Note: the PDK is modified. The flow below ran on IHP SG13G2 with a modified .lib file, in which the cells' delays, pin capacitances and power were randomly rescaled. The results are therefore not those of the original IHP SG13G2. The other PDK files (.lef, .gds, wire RC) are unchanged.

[src/rtl/bf16_pkg.sv]
// Shared definitions for the bf16 divider: FSM states and format constants.
// Latency: n/a (definitions only).
// Backpressure: n/a.
package bf16_pkg;

    typedef enum logic [1:0] {
        IDLE = 2'd0,
        DIV  = 2'd1,
        NORM = 2'd2,
        DONE = 2'd3
    } state_t;

    localparam int         BF16_BIAS    = 127;
    localparam logic [7:0] BF16_EXP_MAX = 8'hFF;
    localparam int         DIV_STEPS    = 10;

    // Exponent field of zero means zero; denormals are flushed.
    function automatic logic bf16_is_zero(input logic [15:0] v);
        return (v[14:7] == 8'h00);
    endfunction

endpackage

[src/rtl/bf16_div_step.sv]
// One restoring-division step: compare, conditionally subtract, shift remainder.
// Latency: combinational.
// Backpressure: none; the caller decides when to register the outputs.
module bf16_div_step (
    input  logic [9:0] rem,
    input  logic [7:0] divisor,
    output logic       qbit,
    output logic [9:0] rem_next
);

    logic [9:0] kept;

    // Subtract when the divisor fits, then shift the partial remainder left.
    always_comb begin
        qbit     = (rem >= {2'b00, divisor});
        kept     = qbit ? (rem - {2'b00, divisor}) : rem;
        rem_next = kept << 1;
    end

endmodule

[src/rtl/bf16_divider.sv]
// Iterative bf16 divider (a/b), one quotient bit per cycle, round on guard&sticky.
// Latency: result valid 11 edges after the accept edge (1 for zero operands).
// Backpressure: single transaction in flight; result held in DONE until out_ready.
module bf16_divider
    import bf16_pkg::*;
(
    input  logic        clk,
    input  logic        rst_n,
    input  logic        in_valid,
    output logic        in_ready,
    input  logic [15:0] a_operand,
    input  logic [15:0] b_operand,
    output logic        out_valid,
    input  logic        out_ready,
    output logic [15:0] result,
    output logic        div_by_zero
);

    localparam logic signed [9:0] BIAS10 = 10'(BF16_BIAS);

    state_t      state_q, state_d;
    logic        sign_q, a_zero_q, b_zero_q;
    logic [7:0]  ea_q, eb_q, mb_q;
    logic [9:0]  rem_q, quo_q;
    logic [3:0]  cnt_q;
    logic [15:0] result_q;
    logic        dz_q;

    logic        accept;
    logic        qbit;
    logic [9:0]  rem_next;

    logic [6:0]        mant_pre, mant_fin;
    logic              guard, sticky;
    logic [7:0]        mant_sum;
    logic signed [9:0] e_pre, e_rnd;
    logic [15:0]       norm_res, final_res;
    logic              final_dz;

    assign accept = in_valid && in_ready;

    bf16_div_step u_step (
        .rem      (rem_q),
        .divisor  (mb_q),
        .qbit     (qbit),
        .rem_next (rem_next)
    );

    // State register.
    always_ff @(posedge clk or negedge rst_n) begin
        if (!rst_n) state_q <= IDLE;
        else        state_q <= state_d;
    end

    // Next-state logic and handshake outputs.
    always_comb begin
        state_d   = state_q;
        in_ready  = 1'b0;
        out_valid = 1'b0;
        case (state_q)
            IDLE: begin
                in_ready = 1'b1;
                if (in_valid) begin
                    if (bf16_is_zero(a_operand) || bf16_is_zero(b_operand)) state_d = NORM;
                    else                                                     state_d = DIV;
                end
            end
            DIV:  if (cnt_q == 4'(DIV_STEPS - 1)) state_d = NORM;
            NORM: state_d = DONE;
            DONE: begin
                out_valid = 1'b1;
                if (out_ready) state_d = IDLE;
            end
            default: state_d = IDLE;
        endcase
    end

    // Operand capture, division iterations and result register.
    always_ff @(posedge clk or negedge rst_n) begin
        if (!rst_n) begin
            sign_q   <= 1'b0;
            a_zero_q <= 1'b0;
            b_zero_q <= 1'b0;
            ea_q     <= 8'd0;
            eb_q     <= 8'd0;
            mb_q     <= 8'd0;
            rem_q    <= 10'd0;
            quo_q    <= 10'd0;
            cnt_q    <= 4'd0;
            result_q <= 16'h0000;
            dz_q     <= 1'b0;
        end else begin
            if (accept) begin
                sign_q   <= a_operand[15] ^ b_operand[15];
                a_zero_q <= bf16_is_zero(a_operand);
                b_zero_q <= bf16_is_zero(b_operand);
                ea_q     <= a_operand[14:7];
                eb_q     <= b_operand[14:7];
                mb_q     <= {1'b1, b_operand[6:0]};
                rem_q    <= {2'b01, a_operand[6:0]};
                quo_q    <= 10'd0;
                cnt_q    <= 4'd0;
            end else if (state_q == DIV) begin
                rem_q <= rem_next;
                quo_q <= {quo_q[8:0], qbit};
                cnt_q <= cnt_q + 4'd1;
            end else if (state_q == NORM) begin
                result_q <= final_res;
                dz_q     <= final_dz;
            end
        end
    end

    // Normalise the quotient, round on guard&sticky, then clamp the exponent.
    always_comb begin
        if (quo_q[9]) begin
            mant_pre = quo_q[8:2];
            guard    = quo_q[1];
            sticky   = quo_q[0] | (rem_q != 10'd0);
            e_pre    = $signed({2'b00, ea_q}) - $signed({2'b00, eb_q}) + BIAS10;
        end else begin
            mant_pre = quo_q[7:1];
            guard    = quo_q[0];
            sticky   = (rem_q != 10'd0);
            e_pre    = $signed({2'b00, ea_q}) - $signed({2'b00, eb_q}) + BIAS10 - 10'sd1;
        end
        mant_sum = {1'b0, mant_pre} + {7'd0, guard & sticky};
        if (mant_sum[7]) begin
            mant_fin = 7'd0;
            e_rnd    = e_pre + 10'sd1;
        end else begin
            mant_fin = mant_sum[6:0];
            e_rnd    = e_pre;
        end
        if (e_rnd <= 10'sd0)        norm_res = {sign_q, 15'd0};
        else if (e_rnd >= 10'sd255) norm_res = {sign_q, BF16_EXP_MAX, 7'h00};
        else                        norm_res = {sign_q, e_rnd[7:0], mant_fin};
        final_dz = 1'b0;
        if (b_zero_q) begin
            final_res = {sign_q, BF16_EXP_MAX, 7'h00};
            final_dz  = 1'b1;
        end else if (a_zero_q) begin
            final_res = {sign_q, 15'd0};
        end else begin
            final_res = norm_res;
        end
    end

    assign result      = result_q;
    assign div_by_zero = dz_q;

endmodule

[config.mk]
export PLATFORM = ihp-sg13g2
export DESIGN_NAME = bf16_divider
export DESIGN_NICKNAME = d
export VERILOG_FILES = /design/src/rtl/bf16_pkg.sv /design/src/rtl/bf16_div_step.sv /design/src/rtl/bf16_divider.sv
export SDC_FILE = /design/constraint.sdc
export NUM_CORES = 1
export LEC_CHECK = 0
export BUFFER_PORTS_ARGS = -buffer_cell sg13g2_buf_4
export CAP_MARGIN = 15
export CELL_PAD_IN_SITES_DETAIL_PLACEMENT = 1
export CELL_PAD_IN_SITES_GLOBAL_PLACEMENT = 2
export CORE_UTILIZATION = 30
export CTS_BUF_LIST = sg13g2_buf_4 sg13g2_buf_8 sg13g2_buf_16
export DETAILED_ROUTE_END_ITERATION = 10
export LIB_FILES = /design/modified/sg13g2_stdcell_typ_1p20V_25C.lib
export MAX_ROUTING_LAYER = Metal4
export PLACE_DENSITY = 0.64
export SLEW_MARGIN = 40
export SYNTH_ARGS = -nofsm -noshare
export SYNTH_HDL_FRONTEND = slang
export SYNTH_HIERARCHICAL = 1
export SYNTH_SLANG_ARGS = --single-unit
[constraint.sdc]
create_clock -name clk -period 2.2 [get_ports clk]
set_input_delay 0.22 -clock clk [delete_from_list [all_inputs] [get_ports clk]]
set_output_delay 0.22 -clock clk [all_outputs]
set_load 0.05 [all_outputs]
[ihp-sg13g2_excerpts/config.mk]
# Excerpt of ihp-sg13g2/config.mk
# A value set with ?= is a default, which the design's own settings replace.
export DONT_USE_CELLS += \
sg13g2_lgcp_1 \
sg13g2_sighold \
sg13g2_slgcp_1 \
sg13g2_dfrbp_2
export MIN_ROUTING_LAYER    ?= Metal2
export MAX_ROUTING_LAYER    ?= Metal5
[ihp-sg13g2_excerpts/tech.lef]
# Excerpt of ihp-sg13g2/lef/sg13g2_tech.lef
LAYER Metal1
  TYPE ROUTING ;
  DIRECTION HORIZONTAL ;
  PITCH 0.42 ;
  WIDTH 0.16 ;
END Metal1
LAYER Metal2
  TYPE ROUTING ;
  DIRECTION VERTICAL ;
  PITCH 0.48 ;
  WIDTH 0.20 ;
END Metal2
LAYER Metal3
  TYPE ROUTING ;
  DIRECTION HORIZONTAL ;
  PITCH 0.42 ;
  WIDTH 0.20 ;
END Metal3
LAYER Metal4
  TYPE ROUTING ;
  DIRECTION VERTICAL ;
  PITCH 0.48 ;
  WIDTH 0.20 ;
END Metal4
LAYER Metal5
  TYPE ROUTING ;
  DIRECTION HORIZONTAL ;
  PITCH 0.42 ;
  WIDTH 0.20 ;
END Metal5
# Excerpt of ihp-sg13g2/lef/sg13g2_stdcell.lef
SITE CoreSite
  CLASS CORE ;
  SIZE 0.48 BY 3.78 ;
END CoreSite
[ihp-sg13g2_excerpts/setRC.tcl]
# Excerpt of ihp-sg13g2/setRC.tcl
# kohm/um and pF/um, for estimates until the routed wires are extracted.
set_layer_rc -layer Metal2 -resistance 2.53519E-03 -capacitance 1.69121E-04
set_layer_rc -layer Metal3 -resistance 1.54329E-03 -capacitance 1.82832E-04
set_layer_rc -layer Metal4 -resistance 6.31424E-04 -capacitance 1.66454E-04
set_layer_rc -layer Metal5 -resistance 6.84051E-04 -capacitance 8.57431E-05
set_wire_rc -signal -resistance 2.07259E-03 -capacitance 1.73072E-04
set_wire_rc -clock -resistance 2.48603E-03 -capacitance 1.44812E-04
[ihp-sg13g2_excerpts/modified/cells.lib]
/* modified .lib (not the original values) */
/* Excerpt of the modified library that the flow read. It holds, for a selection of cell families,
   the type with the most instances after synthesis of run 1. Some cells of the worst setup path
   after synthesis of run 1 are included. Delay tables are given for some arcs of that path, cut to
   the rows and columns near its slews and loads. Where several tables fit an arc's edges, the
   slowest sets its delay; tables that set no delay on this path are left out. The other tables are
   samples, cut to their first index points. Other cells, attributes and tables are omitted. */
/* /design/modified/sg13g2_stdcell_typ_1p20V_25C.lib (modified) */
library (sg13g2_stdcell_typ_1p20V_25C) {
  delay_model : table_lookup;
  capacitive_load_unit (1,pf);
  leakage_power_unit : "1pW";
  time_unit : "1ns";
  voltage_unit : "1V";
  nom_voltage : 1.2;
  power_lut_template (POWER_7x7ds1) {
    variable_1 : input_transition_time;
    variable_2 : total_output_net_capacitance;
  }
  lu_table_template (TIMING_DELAY_7x7ds1) {
    variable_1 : input_net_transition;
    variable_2 : total_output_net_capacitance;
  }
  power_lut_template (passive_POWER_7x1ds1) {
    variable_1 : input_transition_time;
  }
  cell (sg13g2_a21oi_1) {
    area : 9.072;
    cell_leakage_power : 104.174;
    pin (Y) {
      direction : "output";
      function : "!((A1*A2)+B1)";
      max_capacitance : 0.3;
    }
    pin (A1) {
      direction : "input";
      capacitance : 0.0029235;
    }
    pin (A2) {
      direction : "input";
      capacitance : 0.00295801;
    }
    pin (B1) {
      direction : "input";
      capacitance : 0.00279194;
    }
  }
  cell (sg13g2_a21oi_2) {
    area : 14.5152;
    pin (Y) {
      direction : "output";
      function : "!((A1*A2)+B1)";
      max_capacitance : 0.6;
      timing () {
        related_pin : "B1";
        timing_sense : negative_unate;
        timing_type : combinational;
        when : "(A1 * !A2)";
        cell_rise (TIMING_DELAY_7x7ds1) {
          index_1 ("0.0966, 0.174, 0.3294");
          index_2 ("0.001, 0.0468, 0.078");
          values ( \
            "0.0541645, 0.174196, 0.248625", \
            "0.0665585, 0.201995, 0.277289", \
            "0.0834153, 0.250828, 0.333146" \
          );
        }
      }
    }
    pin (A1) {
      direction : "input";
      capacitance : 0.00563865;
    }
    pin (A2) {
      direction : "input";
      capacitance : 0.00589787;
    }
    pin (B1) {
      direction : "input";
      capacitance : 0.00547091;
    }
  }
  cell (sg13g2_and2_1) {
    area : 9.072;
    cell_leakage_power : 229.809;
    pin (X) {
      direction : "output";
      function : "(A*B)";
      max_capacitance : 0.3;
      timing () {
        related_pin : "A";
        timing_sense : positive_unate;
        timing_type : combinational;
        cell_rise (TIMING_DELAY_7x7ds1) {
          index_1 ("0.0186, 0.0966");
          index_2 ("0.001, 0.0234, 0.039");
          values ( \
            "0.0576788, 0.117521, 0.155543", \
            "0.0856839, 0.146373, 0.184329" \
          );
        }
      }
    }
    pin (A) {
      direction : "input";
      capacitance : 0.00254256;
    }
    pin (B) {
      direction : "input";
      capacitance : 0.00253612;
    }
  }
  cell (sg13g2_buf_1) {
    area : 7.2576;
    cell_leakage_power : 216.221;
    pin (X) {
      direction : "output";
      function : "A";
      max_capacitance : 0.3;
    }
    pin (A) {
      direction : "input";
      capacitance : 0.00248973;
    }
  }
  cell (sg13g2_buf_16) {
    area : 45.36;
    pin (X) {
      direction : "output";
      function : "A";
      max_capacitance : 4.8;
      timing () {
        related_pin : "A";
        timing_sense : positive_unate;
        timing_type : combinational;
        cell_fall (TIMING_DELAY_7x7ds1) {
          index_1 ("0.0186, 0.0966");
          index_2 ("0.001, 0.3744");
          values ( \
            "0.0429236, 0.0881008", \
            "0.0681068, 0.114164" \
          );
        }
      }
    }
    pin (A) {
      direction : "input";
      capacitance : 0.0187549;
    }
  }
  cell (sg13g2_dfrbpq_1) {
    area : 48.9888;
    cell_leakage_power : 969.98;
    pin (Q) {
      direction : "output";
      function : "IQ";
      max_capacitance : 0.3;
      timing () {
        related_pin : "CLK";
        timing_sense : non_unate;
        timing_type : rising_edge;
        cell_fall (TIMING_DELAY_7x7ds1) {
          index_1 ("0.0186, 0.0966");
          index_2 ("0.001, 0.0234");
          values ( \
            "0.101828, 0.138018", \
            "0.12665, 0.162923" \
          );
        }
      }
    }
    pin (CLK) {
      direction : "input";
      capacitance : 0.00221574;
      internal_power () {
        rise_power (passive_POWER_7x1ds1) {
          index_1 ("0.0186, 0.0966, 0.174");
          values ( \
            "0.0131457, 0.012686, 0.0127174" \
          );
        }
      }
    }
    pin (D) {
      direction : "input";
      capacitance : 0.0011357;
    }
    pin (RESET_B) {
      direction : "input";
      capacitance : 0.00406933;
    }
    ff (IQ,IQN) {
      clear : "RESET_B'";
      clocked_on : "CLK";
      next_state : "D";
    }
  }
  cell (sg13g2_inv_1) {
    area : 5.4432;
    cell_leakage_power : 60.4831;
    pin (Y) {
      direction : "output";
      function : "!(A)";
      max_capacitance : 0.3;
      timing () {
        related_pin : "A";
        timing_sense : negative_unate;
        timing_type : combinational;
        cell_rise (TIMING_DELAY_7x7ds1) {
          index_1 ("0.0186, 0.0966");
          index_2 ("0.001, 0.0234, 0.039");
          values ( \
            "0.0191252, 0.0789541, 0.119167", \
            "0.0370451, 0.118462, 0.160278" \
          );
        }
      }
    }
    pin (A) {
      direction : "input";
      capacitance : 0.00272408;
    }
  }
  cell (sg13g2_mux2_1) {
    area : 18.144;
    cell_leakage_power : 302.997;
    pin (X) {
      direction : "output";
      function : "(!S*A0)+(S*A1)";
      max_capacitance : 0.3;
      timing () {
        related_pin : "A0";
        timing_sense : positive_unate;
        timing_type : combinational;
        cell_rise (TIMING_DELAY_7x7ds1) {
          index_1 ("0.0186, 0.0966, 0.174");
          index_2 ("0.001, 0.0234");
          values ( \
            "0.0839835, 0.159055", \
            "0.121735, 0.19716", \
            "0.147425, 0.2238" \
          );
        }
      }
    }
    pin (A0) {
      direction : "input";
      capacitance : 0.00208541;
    }
    pin (A1) {
      direction : "input";
      capacitance : 0.00216346;
    }
    pin (S) {
      direction : "input";
      capacitance : 0.00378773;
    }
  }
  cell (sg13g2_nand2_1) {
    area : 7.2576;
    cell_leakage_power : 82.0581;
    pin (Y) {
      direction : "output";
      function : "!(A*B)";
      max_capacitance : 0.3;
      internal_power () {
        related_pin : "B";
        rise_power (POWER_7x7ds1) {
          index_1 ("0.0186, 0.0966, 0.174");
          index_2 ("0.001, 0.0234, 0.039");
          values ( \
            "0.00266623, 0.00286789, 0.00283415", \
            "0.00245771, 0.00268182, 0.00268893", \
            "0.00261673, 0.00259753, 0.00264826" \
          );
        }
      }
    }
    pin (A) {
      direction : "input";
      capacitance : 0.00227988;
    }
    pin (B) {
      direction : "input";
      capacitance : 0.00235271;
    }
  }
  cell (sg13g2_nand3b_1) {
    area : 12.7008;
    pin (Y) {
      direction : "output";
      function : "!(!A_N*B*C)";
      max_capacitance : 0.3;
      timing () {
        related_pin : "B";
        timing_sense : negative_unate;
        timing_type : combinational;
        cell_fall (TIMING_DELAY_7x7ds1) {
          index_1 ("0.0186, 0.0966, 0.174");
          index_2 ("0.001, 0.0234");
          values ( \
            "0.0421736, 0.144315", \
            "0.0607709, 0.169454", \
            "0.0735119, 0.19278" \
          );
        }
      }
    }
    pin (A_N) {
      direction : "input";
      capacitance : 0.00175582;
    }
    pin (B) {
      direction : "input";
      capacitance : 0.00234874;
    }
    pin (C) {
      direction : "input";
      capacitance : 0.00236197;
    }
  }
  cell (sg13g2_nor2_1) {
    area : 7.2576;
    cell_leakage_power : 135.995;
    pin (Y) {
      direction : "output";
      function : "!(A+B)";
      max_capacitance : 0.3;
    }
    pin (A) {
      direction : "input";
      capacitance : 0.00258458;
    }
    pin (B) {
      direction : "input";
      capacitance : 0.0024812;
    }
  }
  cell (sg13g2_nor4_1) {
    area : 10.8864;
    pin (Y) {
      direction : "output";
      function : "!(A+B+C+D)";
      max_capacitance : 0.3;
      timing () {
        related_pin : "C";
        timing_sense : negative_unate;
        timing_type : combinational;
        cell_rise (TIMING_DELAY_7x7ds1) {
          index_1 ("0.0186, 0.0966");
          index_2 ("0.001, 0.0234");
          values ( \
            "0.0673657, 0.251538", \
            "0.0838805, 0.269367" \
          );
        }
      }
    }
    pin (A) {
      direction : "input";
      capacitance : 0.00253874;
    }
    pin (B) {
      direction : "input";
      capacitance : 0.00255255;
    }
    pin (C) {
      direction : "input";
      capacitance : 0.00252648;
    }
    pin (D) {
      direction : "input";
      capacitance : 0.0024077;
    }
  }
  cell (sg13g2_o21ai_1) {
    area : 9.072;
    cell_leakage_power : 149.435;
    pin (Y) {
      direction : "output";
      function : "!((A1+A2)*B1)";
      max_capacitance : 0.3;
      timing () {
        related_pin : "B1";
        timing_sense : negative_unate;
        timing_type : combinational;
        when : "(!A1 * A2)";
        cell_fall (TIMING_DELAY_7x7ds1) {
          index_1 ("0.0186, 0.0966");
          index_2 ("0.001, 0.0234, 0.039");
          values ( \
            "0.0299218, 0.122913, 0.185891", \
            "0.0502923, 0.161607, 0.225533" \
          );
        }
      }
      internal_power () {
        related_pin : "B1";
        rise_power (POWER_7x7ds1) {
          index_1 ("0.0186, 0.0966, 0.174");
          index_2 ("0.001, 0.0234, 0.039");
          values ( \
            "0.00288265, 0.00375682, 0.00374384", \
            "0.0026216, 0.00335506, 0.0034214", \
            "0.00287399, 0.00310884, 0.00334094" \
          );
        }
      }
    }
    pin (A1) {
      direction : "input";
      capacitance : 0.00289953;
    }
    pin (A2) {
      direction : "input";
      capacitance : 0.00287292;
    }
    pin (B1) {
      direction : "input";
      capacitance : 0.00276028;
    }
  }
  cell (sg13g2_or3_1) {
    area : 12.7008;
    cell_leakage_power : 128.019;
    pin (X) {
      direction : "output";
      function : "(A+B+C)";
      max_capacitance : 0.3;
      timing () {
        related_pin : "B";
        timing_sense : positive_unate;
        timing_type : combinational;
        cell_fall (TIMING_DELAY_7x7ds1) {
          index_1 ("0.0186, 0.0966, 0.174");
          index_2 ("0.001, 0.0234, 0.039");
          values ( \
            "0.122983, 0.19497, 0.231296", \
            "0.150021, 0.222266, 0.258983", \
            "0.170082, 0.243846, 0.280805" \
          );
        }
      }
    }
    pin (A) {
      direction : "input";
      capacitance : 0.0018419;
    }
    pin (B) {
      direction : "input";
      capacitance : 0.00179462;
    }
    pin (C) {
      direction : "input";
      capacitance : 0.00170619;
    }
  }
  cell (sg13g2_tielo) {
    area : 7.2576;
    cell_leakage_power : 105.283;
    pin (L_LO) {
      direction : "output";
      function : "0";
    }
  }
  cell (sg13g2_xnor2_1) {
    area : 14.5152;
    cell_leakage_power : 296.046;
    pin (Y) {
      direction : "output";
      function : "!(A^B)";
      max_capacitance : 0.3;
    }
    pin (A) {
      direction : "input";
      capacitance : 0.00427256;
    }
    pin (B) {
      direction : "input";
      capacitance : 0.00386712;
    }
  }
  cell (sg13g2_xor2_1) {
    area : 14.5152;
    pin (X) {
      direction : "output";
      function : "(A^B)";
      max_capacitance : 0.3;
      timing () {
        related_pin : "A";
        timing_sense : positive_unate;
        timing_type : combinational;
        when : "!B";
        cell_fall (TIMING_DELAY_7x7ds1) {
          index_1 ("0.0186, 0.0966");
          index_2 ("0.001, 0.0234, 0.039");
          values ( \
            "0.0806443, 0.137255, 0.169836", \
            "0.107255, 0.164799, 0.197541" \
          );
        }
      }
    }
    pin (A) {
      direction : "input";
      capacitance : 0.00436641;
    }
    pin (B) {
      direction : "input";
      capacitance : 0.00390306;
    }
  }
}
# results with the modified .lib
## Yosys cells after proc, flatten, opt, wreduce, memory -nomap -nowiden

Index checks and enable logic that the tools add are counted.

| operators by class | value |
|---|---|
| bitwise operators | 5 |
| add/sub/neg operators | 7 |
| reductions and logical operators | 9 |
| eq/ne operators | 7 |
| magnitude comparators | 3 |
| mux-type cells | 25 |

Operators by type and width:

| kind | count |
|---|---|
| two-way mux 10 bit | 6 |
| two-way mux 15 bit | 4 |
| logical NOT 8 bit | 2 |
| two-way mux 7 bit | 2 |
| adder 10 x 2 -> 10 bit (second input constant) | 1 |
| adder 9 x 8 -> 10 bit (second input constant) | 1 |
| greater-or-equal comparator 10 x 8 -> 1 bit | 1 |
| greater-or-equal comparator 10 x 9 -> 1 bit (second input constant) | 1 |
| less-or-equal comparator 10 x 1 -> 1 bit (second input constant) | 1 |
| nonzero test 10 bit | 1 |
| subtractor 10 x 2 -> 10 bit (second input constant) | 1 |
| two-way mux 9 bit | 1 |
| subtractor 8 x 8 -> 9 bit | 1 |
| subtractor 9 x 8 -> 9 bit | 1 |
| adder 7 x 1 -> 8 bit | 1 |
| two-way mux 2 bit | 4 |
| two-way mux 4 bit | 2 |
| case mux 2 bit (4 select lines) | 1 |
| != test 2 bit (second input constant) | 3 |
| AND reduction 3 bit | 2 |
| two-way mux 1 bit | 5 |
| adder 4 x 1 -> 4 bit (second input constant) | 1 |
| == test 2 bit (second input constant) | 2 |
| == test 4 bit (second input constant) | 1 |
| 9 further kinds | 10 |

| storage, ports and cells | value |
|---|---|
| logic and storage cells | 68 |
| register bits | 70 |
| output and inout port bits | 19 |
| input bits | 36 |

## Logic depth before layout (Yosys ltp)

Gate-level depths: netlist of run 1.

| logic depth | value |
|---|---|
| depth after elaboration | 11 |
| depth in mapped cells | 17 |
| mapped depth without buffers | 11 |

## Hierarchy

The synthesis of run 1 kept the hierarchy.

Modules (own cells, without submodules):

| module | sequential area each (um^2) | times used | cells each | area each (um^2) |
|---|---|---|---|---|
| bf16_divider | 3429.2 | 1 | 537 | 8229.6 |
| bf16_div_step | 0.0 | 1 | 95 | 945.2 |

## Worst setup path before layout of run 1

No wires, ideal clock.

| timing path | value |
|---|---|
| kind | register to register |
| start | register eb_q[1] |
| end | register result_q[3], in the netlist result[3] |
| stages on the path, launching flop included | 15 |
| required time | 2.117 ns |
| path buffers | 3 |
| period minus slack after synthesis | 1.588 ns |
| slack | 0.612 ns |
| arrival | 1.505 ns |
| setup time | 0.083 ns |
| cell sequence | dfrbpq_1 -> buf_16 -> xor2_1 -> a21oi_2 -> a221oi_1 -> or4_1 -> buf_8 -> nor4_1 -> or4_1 -> o21ai_1 -> or3_1 -> a221oi_1 -> nand3b_1 -> buf_4 -> o21ai_1 |

| between the ends | value |
|---|---|
| longest elaborated chain between the ends | 11 |
| elaborated cells between the ends (all ways) | 12 |
| those cells by class | add/sub (4); order compare (2); mux (6) |

Ends and longest elaborated chain:

| what | RTL line | text |
|---|---|---|
| from (decl) | bf16_divider.sv:23 | `logic [7:0] ea_q, eb_q, mb_q;` |
| from (signal assigned) | bf16_divider.sv:98 | `eb_q <= b_operand[14:7];` |
| subtractor 8 x 8 -> 9 bit * | bf16_divider.sv:120, bf16_divider.sv:125 |  |
| adder 9 x 8 -> 10 bit * | bf16_divider.sv:120, bf16_divider.sv:125 |  |
| subtractor 10 x 2 -> 10 bit | bf16_divider.sv:125 | `e_pre = $signed({2'b00, ea_q}) - $signed({2'b00, eb_q}) + BIAS10 - 10'sd1;` |
| two-way mux 10 bit * | bf16_divider.sv:116 | `if (quo_q[9]) begin` |
| adder 10 x 2 -> 10 bit | bf16_divider.sv:130 | `e_rnd = e_pre + 10'sd1;` |
| two-way mux 10 bit * | bf16_divider.sv:128 | `if (mant_sum[7]) begin` |
| greater-or-equal comparator 10 x 9 -> 1 bit | bf16_divider.sv:136 | `else if (e_rnd >= 10'sd255) norm_res = {sign_q, BF16_EXP_MAX, 7'h00};` |
| two-way mux 15 bit | bf16_divider.sv:136 |  |
| two-way mux 15 bit * | bf16_divider.sv:135 | `if (e_rnd <= 10'sd0) norm_res = {sign_q, 15'd0};` |
| two-way mux 15 bit * | bf16_divider.sv:142 | `end else if (a_zero_q) begin` |
| two-way mux 15 bit * | bf16_divider.sv:139 | `if (b_zero_q) begin` |
| to (signal assigned) | bf16_divider.sv:108 | `result_q <= final_res;` |
| to (decl) | bf16_divider.sv:26 | `logic [15:0] result_q;` |

Every way passes the cells marked *; elsewhere a longest branch is shown, timed or not.
A chain may end at the register's enable or synchronous reset.

## Worst setup path in the final report of run 1

| timing path | value |
|---|---|
| start | register eb_q[0] |
| end | register result_q[3], in the netlist result[3] |

Same word-level chain as after synthesis.

## Cells and area after synthesis of run 1, for the excerpt's cell types

Cells by type:

| cell | count | total area (um^2) |
|---|---|---|
| nand2_1 | 85 | 616.9 |
| dfrbpq_1 | 70 | 3429.2 |
| o21ai_1 | 67 | 607.8 |
| xnor2_1 | 34 | 493.5 |
| buf_1 | 29 | 210.5 |
| nor2_1 | 28 | 203.2 |
| inv_1 | 28 | 152.4 |
| a21oi_1 | 25 | 226.8 |
| mux2_1 | 21 | 381.0 |
| nor4_1 | 14 | 152.4 |
| and2_1 | 12 | 108.9 |
| xor2_1 | 8 | 116.1 |
| or3_1 | 6 | 76.2 |
| a21oi_2 | 4 | 58.1 |
| nand3b_1 | 3 | 38.1 |
| buf_16 | 2 | 90.7 |
| tielo | 1 | 7.3 |
| types not in the excerpt (22) | 195 | 2205.6 |
| all cells | 632 | 9174.7 |

## Cell delays on the worst setup path before layout of run 1

No wires, ideal clock.

| start of the path | value |
|---|---|
| kind | register to register |
| launch clock arrival | 0.0000 ns |

Arcs:

| cell | timing arc | edge in and out | slew at the input (ns) | output load (pF) | cell delay (ns) | output arrival (ns) |
|---|---|---|---|---|---|---|
| dfrbpq_1 | CLK -> Q | rise -> fall | 0.0000 | 0.0184 | 0.1241 | 0.1241 |
| buf_16 | A -> X | fall -> fall | 0.0426 | 0.0235 | 0.0534 | 0.1775 |
| xor2_1 | A -> X | fall -> fall | 0.0144 | 0.0195 | 0.1258 | 0.3033 |
| a21oi_2 | B1 -> Y | fall -> rise | 0.1180 | 0.0030 | 0.0629 | 0.3662 |
| a221oi_1 | A2 -> Y | rise -> fall | 0.0453 | 0.0044 | 0.0672 | 0.4334 |
| or4_1 | A -> X | fall -> fall | 0.0613 | 0.0093 | 0.2234 | 0.6568 |
| buf_8 | A -> X | fall -> fall | 0.0596 | 0.0252 | 0.0620 | 0.7188 |
| nor4_1 | C -> Y | fall -> rise | 0.0179 | 0.0018 | 0.0738 | 0.7926 |
| or4_1 | B -> X | rise -> rise | 0.0681 | 0.0054 | 0.1022 | 0.8948 |
| o21ai_1 | B1 -> Y | rise -> fall | 0.0352 | 0.0117 | 0.0804 | 0.9753 |
| or3_1 | B -> X | fall -> fall | 0.0854 | 0.0056 | 0.1608 | 1.1361 |
| a221oi_1 | A2 -> Y | fall -> rise | 0.0405 | 0.0081 | 0.1562 | 1.2922 |
| nand3b_1 | B -> Y | rise -> fall | 0.1392 | 0.0039 | 0.0826 | 1.3748 |
| buf_4 | A -> X | fall -> fall | 0.0545 | 0.0197 | 0.0631 | 1.4379 |
| o21ai_1 | A1 -> Y | fall -> rise | 0.0212 | 0.0011 | 0.0673 | 1.5052 |

| end of the path | value |
|---|---|
| arrival | 1.5052 ns |
| required time | 2.1170 ns |
| slack | 0.6118 ns |

# results with the modified .lib
==> results.txt, run 1 <==
Status = finished, violations left
Failing checks = fanout limit
GRT Total Usage = 8.59%
CTS H-tree lvls = 4
Crit path time final = 1.95 ns
CP required = 2.31 ns
Endpoint of the worst register-to-register path = result[3]$_DFFE_PN0P_
Critical path class = flip-flop to flip-flop
TritonCTS clock tree = done
Sequential area share after synthesis = 37.4%
DRT Wirelength = 19800 µm
Initial core utilization = 31.0%
DIE WIDTH = 210 µm
Largest family of logic cells by synthesized area = simple AND/OR/NAND/NOR gates
XOR/XNOR Fraction of Synth Area = 6.64%
Residual DRC = 0
Final period util = 88.6%
Synth Register Bits = 70
Drt first pass iters = 4
Critical Path Max Stage Delay = 0.25 ns
# IOs = 55
FF-to-FF setup slack = 0.25 ns
Final-report setup violation count = 0
Nets = 735
Crit path max fanout = 8
Initial antenna violation count = 0
Hold Violations, Final = 0
Skew-Pair Late Insertion Delay = 0.20 ns
# diodes = 0
Critical Path AT = 2.07 ns
Sequential cell area = 3430 µm²
Cell Area, Synth = 9180 µm²
Most frequent cells in the layout = 85 x nand2_1, 70 x dfrbpq_1, 67 x o21ai_1
RSZ-0062 raised after global routing = no
Critical Path Slowest Stage Cell = or4_1
Skew final = 0.00343 ns
Compound-gate portion of the synthesized area = 17.7%
CP Capture Type = flip-flop
Worst reg2reg startpoint = eb_q[0]$_DFFE_PN0P_
ANT nets after route = 0
Slew margin rel. = 86.6%
Fin worst setup slack = 0.250 ns
Pins over their fanout limit = 1
Die Y = 210 µm
Slew Limit Fails = 0
Clk sinks = 70
Top_reg_cell synth = dfrbpq_1
Grt ovf = 0
Actual slew at the worst max-slew pin = 0.336 ns
Hold Crit Class = input port to async pin
Share of cells above drive strength 1 = 11.9%
Post-Syn Instances = 632
Multi-input gate area = 5010 µm²
Max Clk Rate = 0.513 GHz
Routed len/inst = 28.0 µm
CTS clock-pin slew for the worst setup and hold paths = 0.02 ns
FILL cells = 2129
First-pass GRT wire length = 32300 µm
Vias in the first global route = 4945
Simple-Gate Fraction of Synth Area = 26.1%
Syn Area/Cell = 14.5 µm²
DRT iter0 DRCs = 271
Core Region = 29600 µm²
Mux cell area share after synthesis = 4.15%
FP Rows = 45
Pre-CTS setup slack = 0.169 ns
Net count after synthesis = 668
Startpoint Class = flip-flop
Vias per inst = 6.49
Metal4 WL = 241 µm
Area delta synth->final = 14.5%
Metal2 wire length = 11100 µm
CTS max path bufs = 2
YS warnings = 4
Distinct cells, synth = 39
Hold buffer count at CTS = 0
Metal3 wire length = 8420 µm
# Taps = 0
CP most frequent cell = a221oi_1
Most common cell after layout, fill and taps aside = nand2_1
Worst R2R Path Depth = 11
Fin Setup TNS = 0 ns
Full die area = 44100 µm²
Routability cong. = 0.617
Clock root cell = buf_8
Pin count of the biggest net entering global routing = 17
Crit path cell chain = nand2b_1, o21ai_1, a221oi_1, or4_1, a221oi_1, or4_1, nand4_1, a221oi_1, nand3b_1, buf_4, o21ai_1
DP Wirelength = 15700 µm
Vias = 4588
Max-Cap Viols = 0
Final Util = 35.4%
CTS Buf Count = 17
Port-buffer cells = 54
==> registers in the layout (all words and copies together), names as in the netlist <==
name         cells
mb_q             8
quo_q           10
result          16
rem_q           10
sign_q           1
ea_q             8
eb_q             8
a_zero_q         1
div_by_zero      1
state_q          2
cnt_q            4
b_zero_q         1
==> layer usage <==
layer	vias to the layer above	global-route usage, %	part of all wire (%)
Metal1	2413	-	-
Metal2	2116	16.1	56
Metal3	59	9.45	43
Metal4	0	0	1.2
Metal5	-	-	0
==> worst max path at each step <==
stage | startpoint | end | slack, ns
after detailed placement | eb_q[1]$_DFFE_PN0P_ | result[3]$_DFFE_PN0P_ | 0.17
after global placement | ea_q[1]$_DFFE_PN0P_ | result[4]$_DFFE_PN0P_ | 0.26
after CTS | eb_q[0]$_DFFE_PN0P_ | result[1]$_DFFE_PN0P_ | 0.17
after global routing | eb_q[0]$_DFFE_PN0P_ | result[14]$_DFFE_PN0P_ | 0.03
after floorplan | eb_q[1]$_DFFE_PN0P_ | result[3]$_DFFE_PN0P_ | 0.61
final | eb_q[0]$_DFFE_PN0P_ | result[3]$_DFFE_PN0P_ | 0.25
==> final cells by class <==
cell class,count,share of cell area [%]
clock inverter,10,0.518
sequential,70,32.7
timing repair buffer,95,10.4
multi-input combinational,485,47.7
clock buffer,17,7.14
tie,1,0.0691
inverter,29,1.55
==> cells in the mapped netlist (all sizes together) (12+ instances only) <==
cell type,instances,area share (%)
a21o,15,2.1
a21oi,29,3.1
a221oi,23,3.6
a22oi,19,2.2
and2,12,1.2
buf,46,6.0
dfrbpq,70,37
inv,29,1.8
mux2,21,4.2
nand2,88,7.1
nand2b,21,2.1
nand3,25,2.5
nor2,28,2.2
nor2b,24,2.4
nor3,18,1.8
nor4,14,1.7
o21ai,67,6.6
xnor2,34,5.4
==> worst max-delay path, delay by kind of cell (launching register included) <==
family                 cells  cell delay, ns
AO/OA/AOI/OAI              5            0.80
AND/OR/NAND/NOR            5            0.86
buffers and inverters      1            0.07
flip-flops                 1            0.15
==> kinds of logic after synthesis <==
| family | Yosys count |
|---|---|
| simple gates | 269 |
| mux | 21 |
| compound gates | 153 |
| xor+xnor | 42 |
| buf+inv | 76 |
| flops | 70 |
| other cells | 1 |
==> per-stage QoR <==
stage	hold WS [ns]	cell area [µm²]	instances
6_report	0.142	10500	707
5_1_grt	0.125	10500	707
3_3_place_gp	0.185	9680	679
3_5_place_dp	0.190	9680	679
2_1_floorplan	0.177	9180	632
4_1_cts	0.126	10500	706
==> timing repair <==
action,4_1_cts,5_1_grt
gates resized for setup,0,0
setup buffers,0,1
hold endpoints to repair,0,0
endpoints found under the setup margin,0,7
Power of run 1 is left out: the tool's default activity adds up to more than one toggle a clock period on the data nets, which glitch-free logic cannot reach.
==> run 2, diff against run 1 <==
==> constraint.sdc (replaced) <==
create_clock -name clk -period 2 [get_ports clk]
set_input_delay 0.4 -clock clk [delete_from_list [all_inputs] [get_ports clk]]
set_output_delay 0.4 -clock clk [all_outputs]
set_load 0.05 [all_outputs]
# results with the modified .lib
==> results.txt, run 2 (synthesized netlist as in run 1, its figures left out) <==
Most common cell after layout, fill and taps aside = nand2_1
Area delta synth->final = 15.4%
Hold Crit Depth = 2
Max Clk Rate = 0.540 GHz
Initial antenna violation count = 0
Skew final = 0.00486 ns
Hold buffer count at CTS = 0
Worst reg2reg startpoint = eb_q[0]$_DFFE_PN0P_
FILL cells = 2139
Routability cong. = 0.618
DRT iter0 DRCs = 277
Fin worst setup slack = 0.149 ns
Final period util = 92.6%
Routed len/inst = 27.6 µm
Skew-Pair Late Insertion Delay = 0.20 ns
Vias in the first global route = 4942
Clk sinks = 70
GRT Total Usage = 8.58%
Fin Setup TNS = 0 ns
Actual slew at the worst max-slew pin = 0.343 ns
Pins over their fanout limit = 1
DRT Wirelength = 19800 µm
Critical Path Max Stage Delay = 0.27 ns
# IOs = 55
Slew margin rel. = 86.3%
Final-report setup violation count = 0
CTS H-tree lvls = 4
Hold Path Sink = sign_q$_DFFE_PN0P_
Hold Crit Class = flip-flop to flip-flop
Sequential cell area = 3430 µm²
Hold Violations, Final = 0
CP Capture Type = flip-flop
Critical Path Slowest Stage Cell = or4_1
First-pass GRT wire length = 32000 µm
Nets = 746
CP required = 2.11 ns
Largest register FFs = 16
Crit path cell chain = nand2b_2, o21ai_1, a221oi_1, or4_1, buf_1, a221oi_1, nand3_1, nand4_1, buf_2, buf_1, nor2_1, a221oi_1, nand3b_1, buf_1, o21ai_1
Slew Limit Fails = 0
Pre-CTS setup slack = 0.0287 ns
Final Util = 35.7%
Max-Cap Viols = 0
Vias per inst = 6.50
Metal4 WL = 400 µm
Hold Startpoint = sign_q$_DFFE_PN0P_
Status = finished, violations left
TritonCTS clock tree = done
Most frequent cells in the layout = 85 x nand2_1, 70 x dfrbpq_1, 67 x o21ai_1
Endpoint of the worst register-to-register path = result[2]$_DFFE_PN0P_
Die Y = 210 µm
Port-buffer cells = 54
CTS Buf Count = 17
Initial core utilization = 31.0%
Clock root cell = buf_8
Full die area = 44100 µm²
Metal3 wire length = 8670 µm
CTS max path bufs = 2
Cell family with most CP delay = simple AND/OR/NAND/NOR gates
FP Rows = 45
# Taps = 0
Worst R2R Path Depth = 15
Grt ovf = 0
CTS clock-pin slew for the worst setup and hold paths = 0.02 ns
Share of cells above drive strength 1 = 12.1%
Critical path class = flip-flop to flip-flop
Core Region = 29600 µm²
Crit path buf inv count = 4
Crit path time final = 1.85 ns
Crit path depth = 15
Vias = 4668
Critical Path AT = 1.97 ns
DIE WIDTH = 210 µm
Drt first pass iters = 6
Failing checks = fanout limit
Multi-input gate area = 5020 µm²
# diodes = 0
ANT nets after route = 0
Residual DRC = 0
Pin count of the biggest net entering global routing = 17
Startpoint Class = flip-flop
DP Wirelength = 15700 µm
Crit path max fanout = 8
Metal2 wire length = 10800 µm
FF-to-FF setup slack = 0.15 ns
run 2: worst reg2reg max path, stage by stage (launching register included):
cell and delay, ns:
dfrbpq_1 0.15, nand2b_2 0.09, o21ai_1 0.13, a221oi_1 0.09
or4_1 0.27, buf_1 0.08, a221oi_1 0.20, nand3_1 0.13
nand4_1 0.05, buf_2 0.06, buf_1 0.07, nor2_1 0.03
a221oi_1 0.14, nand3b_1 0.09, buf_1 0.09, o21ai_1 0.10
run 2: stage by stage:
step	cells	area [µm²]	hold WS (ns)
floorplan	632	9180	0.177
global placement	682	9710	0.187
detailed placement	682	9710	0.190
CTS	709	10500	0.193
global route	718	10600	0.200
finish	718	10600	0.194
run 2: layout make-up:
type                    instances  share of cell area, %
multi-input cells             485                   47.4
flip-flops and latches         70                   32.4
repair buffers                106                   11.0
clock buffers                  17                   7.08
inverters                      29                   1.54
clock inverters                10                  0.514
tie cells                       1                 0.0686
run 2: timing repair:
item                       4_1_cts  5_1_grt
setup buffers                    0        9
gates resized for setup          0        2
setup endpoints to repair        0       15
run 2: how the worst max path moves through the flow:
stage / endpoint / slack [ns] / from
CTS: result[2]$_DFFE_PN0P_ / 0.03 / eb_q[0]$_DFFE_PN0P_
global placement: result[11]$_DFFE_PN0P_ / 0.07 / eb_q[0]$_DFFE_PN0P_
floorplan: result[3]$_DFFE_PN0P_ / 0.41 / eb_q[1]$_DFFE_PN0P_
global route: result[2]$_DFFE_PN0P_ / -0.03 / eb_q[0]$_DFFE_PN0P_
finish: result[2]$_DFFE_PN0P_ / 0.15 / eb_q[0]$_DFFE_PN0P_
detailed placement: result[2]$_DFFE_PN0P_ / 0.03 / eb_q[0]$_DFFE_PN0P_
run 2: layer usage:
metal | track usage, % | share of wire (%)
Metal3 | 9.66 | 44
Metal5 | - | 0
Metal4 | 0.0998 | 2.0
Metal2 | 15.7 | 54
Power of run 2 is left out for the same reason.
==> run 3, diff against run 2 <==
--- a/config.mk
+++ b/config.mk
@@ -9,12 +9,12 @@
 export CAP_MARGIN = 15
 export CELL_PAD_IN_SITES_DETAIL_PLACEMENT = 1
 export CELL_PAD_IN_SITES_GLOBAL_PLACEMENT = 2
-export CORE_UTILIZATION = 30
+export CORE_UTILIZATION = 39
 export CTS_BUF_LIST = sg13g2_buf_4 sg13g2_buf_8 sg13g2_buf_16
 export DETAILED_ROUTE_END_ITERATION = 10
 export LIB_FILES = /design/modified/sg13g2_stdcell_typ_1p20V_25C.lib
 export MAX_ROUTING_LAYER = Metal4
-export PLACE_DENSITY = 0.64
+export PLACE_DENSITY = 0.81
 export SLEW_MARGIN = 40
 export SYNTH_ARGS = -nofsm -noshare
 export SYNTH_HDL_FRONTEND = slang
# results with the modified .lib
==> results.txt, run 3 (synthesized netlist as in run 1, its figures left out) <==
Startpoint Class = flip-flop
Critical path class = flip-flop to flip-flop
Skew final = 0.00787 ns
Initial core utilization = 39.6%
Final Util = 45.9%
FILL cells = 1644
Vias in the first global route = 4973
Fin Setup TNS = 0 ns
FP Rows = 40
Slew margin rel. = 86.1%
Port-buffer cells = 54
Drt first pass iters = 4
Failing checks = fanout limit
CTS clock-pin slew for the worst setup and hold paths = 0.02 ns
CP Capture Type = flip-flop
Clk sinks = 70
DP Wirelength = 15100 µm
Largest register FFs = 16
Metal3 wire length = 7930 µm
Metal4 WL = 530 µm
Final period util = 92.8%
Hold Violations, Final = 0
# diodes = 0
Hold Crit Class = flip-flop to flip-flop
CTS Buf Count = 17
Critical Path AT = 1.97 ns
# Taps = 0
Status = finished, violations left
Share of cells above drive strength 1 = 12.1%
Initial antenna violation count = 0
DIE WIDTH = 188 µm
Critical Path Slowest Stage Cell = or4_1
Area delta synth->final = 15.8%
DRT iter0 DRCs = 333
Most frequent cells in the layout = 85 x nand2_1, 70 x dfrbpq_1, 67 x o21ai_1
Nets = 749
Pin count of the biggest net entering global routing = 17
Critical Path Max Stage Delay = 0.23 ns
Clock root cell = buf_8
GRT Total Usage = 10.4%
Final-report setup violation count = 0
DRT Wirelength = 19300 µm
Vias per inst = 6.47
First-pass GRT wire length = 31600 µm
RSZ-0062 raised after global routing = no
Core Region = 23200 µm²
Residual DRC = 0
Metal2 wire length = 10800 µm
Most common cell after layout, fill and taps aside = nand2_1
Skew-Pair Late Insertion Delay = 0.20 ns
Max-Cap Viols = 0
CP most frequent cell = o21ai_1
Crit path time final = 1.86 ns
Routed len/inst = 26.8 µm
CTS max path bufs = 2
Grt ovf = 0
# IOs = 55
Crit path max fanout = 8
Hold buffer count at CTS = 0
Die Y = 188 µm
Max Clk Rate = 0.539 GHz
ANT nets after route = 0
Slew Limit Fails = 0
Full die area = 35500 µm²
Cell family with most CP delay = compound AO/OA/AOI/OAI gates
CP required = 2.12 ns
CTS H-tree lvls = 4
Vias = 4667
Crit path buf inv count = 3
TritonCTS clock tree = done
Pins over their fanout limit = 1
Crit path cell chain = nand2b_2, o21ai_1, a221oi_1, or4_1, buf_8, buf_1, nor3_1, a21o_1, o21ai_1, or3_1, a221oi_1, nand3b_1, buf_1, o21ai_1
Routability cong. = 0.643
Actual slew at the worst max-slew pin = 0.350 ns
run 3: cell count changes in the layout (fill, tap and decap cells not counted), sizes merged:
cell  previous run  this run
buf            123       126
run 3: final cells by class:
| cell class | count | area, µm² | area share, % |
|---|---|---|---|
| multi-input combinational | 485 | 5020 | 47.2 |
| sequential | 70 | 3430 | 32.3 |
| timing repair buffer | 109 | 1210 | 11.4 |
| clock buffer | 17 | 749 | 7.05 |
| inverter | 29 | 163 | 1.54 |
| clock inverter | 10 | 54.4 | 0.512 |
| tie | 1 | 7.26 | 0.0683 |
run 3: what timing repair did:
action	in CTS	in global routing
setup buffers	0	12
setup endpoints to repair	0	15
resized for setup	0	2
run 3: per-stage QoR:
step	worst slack (ns)	std cells	cell area, µm²	hold slack, ns
floorplan	0.412	632	9180	0.177
global placement	0.140	682	9710	0.186
detailed placement	0.0462	682	9710	0.188
CTS	0.0482	709	10500	0.191
global route	0.00535	721	10600	0.198
finish	0.144	721	10600	0.190
run 3: path summary, 6_finish.rpt:
kind | from | end | slack (ns) | depth (start not counted)
hold / removal | sign_q$_DFFE_PN0P_ | sign_q$_DFFE_PN0P_ | 0.19 | 2
hold reg to reg | sign_q$_DFFE_PN0P_ | sign_q$_DFFE_PN0P_ | 0.19 | 2
max in group asynchronous | rst_n | result[5]$_DFFE_PN0P_ | 1.25 | 4
setup reg to reg | eb_q[0]$_DFFE_PN0P_ | result[1]$_DFFE_PN0P_ | 0.14 | 14
setup / recovery | eb_q[0]$_DFFE_PN0P_ | result[1]$_DFFE_PN0P_ | 0.14 | 14
min in group asynchronous | rst_n | mb_q[6]$_DFFE_PN0P_ | 0.34 | 1
run 3: metal layers:
layer / share of wire, % / vias to the layer above / global-route usage [%]
Metal2: 56 / 2140 / 19.9
Metal4: 2.7 / 0 / 0.138
Metal5: 0 / - / -
Metal1: - / 2446 / -
Metal3: 41 / 81 / 11.1
run 3: tightest hold or removal path, stage by stage, from the launching register on:
cell      delay, ns
dfrbpq_1       0.11
nand2_1        0.02
o21ai_1        0.03
Power of run 3 is left out for the same reason.
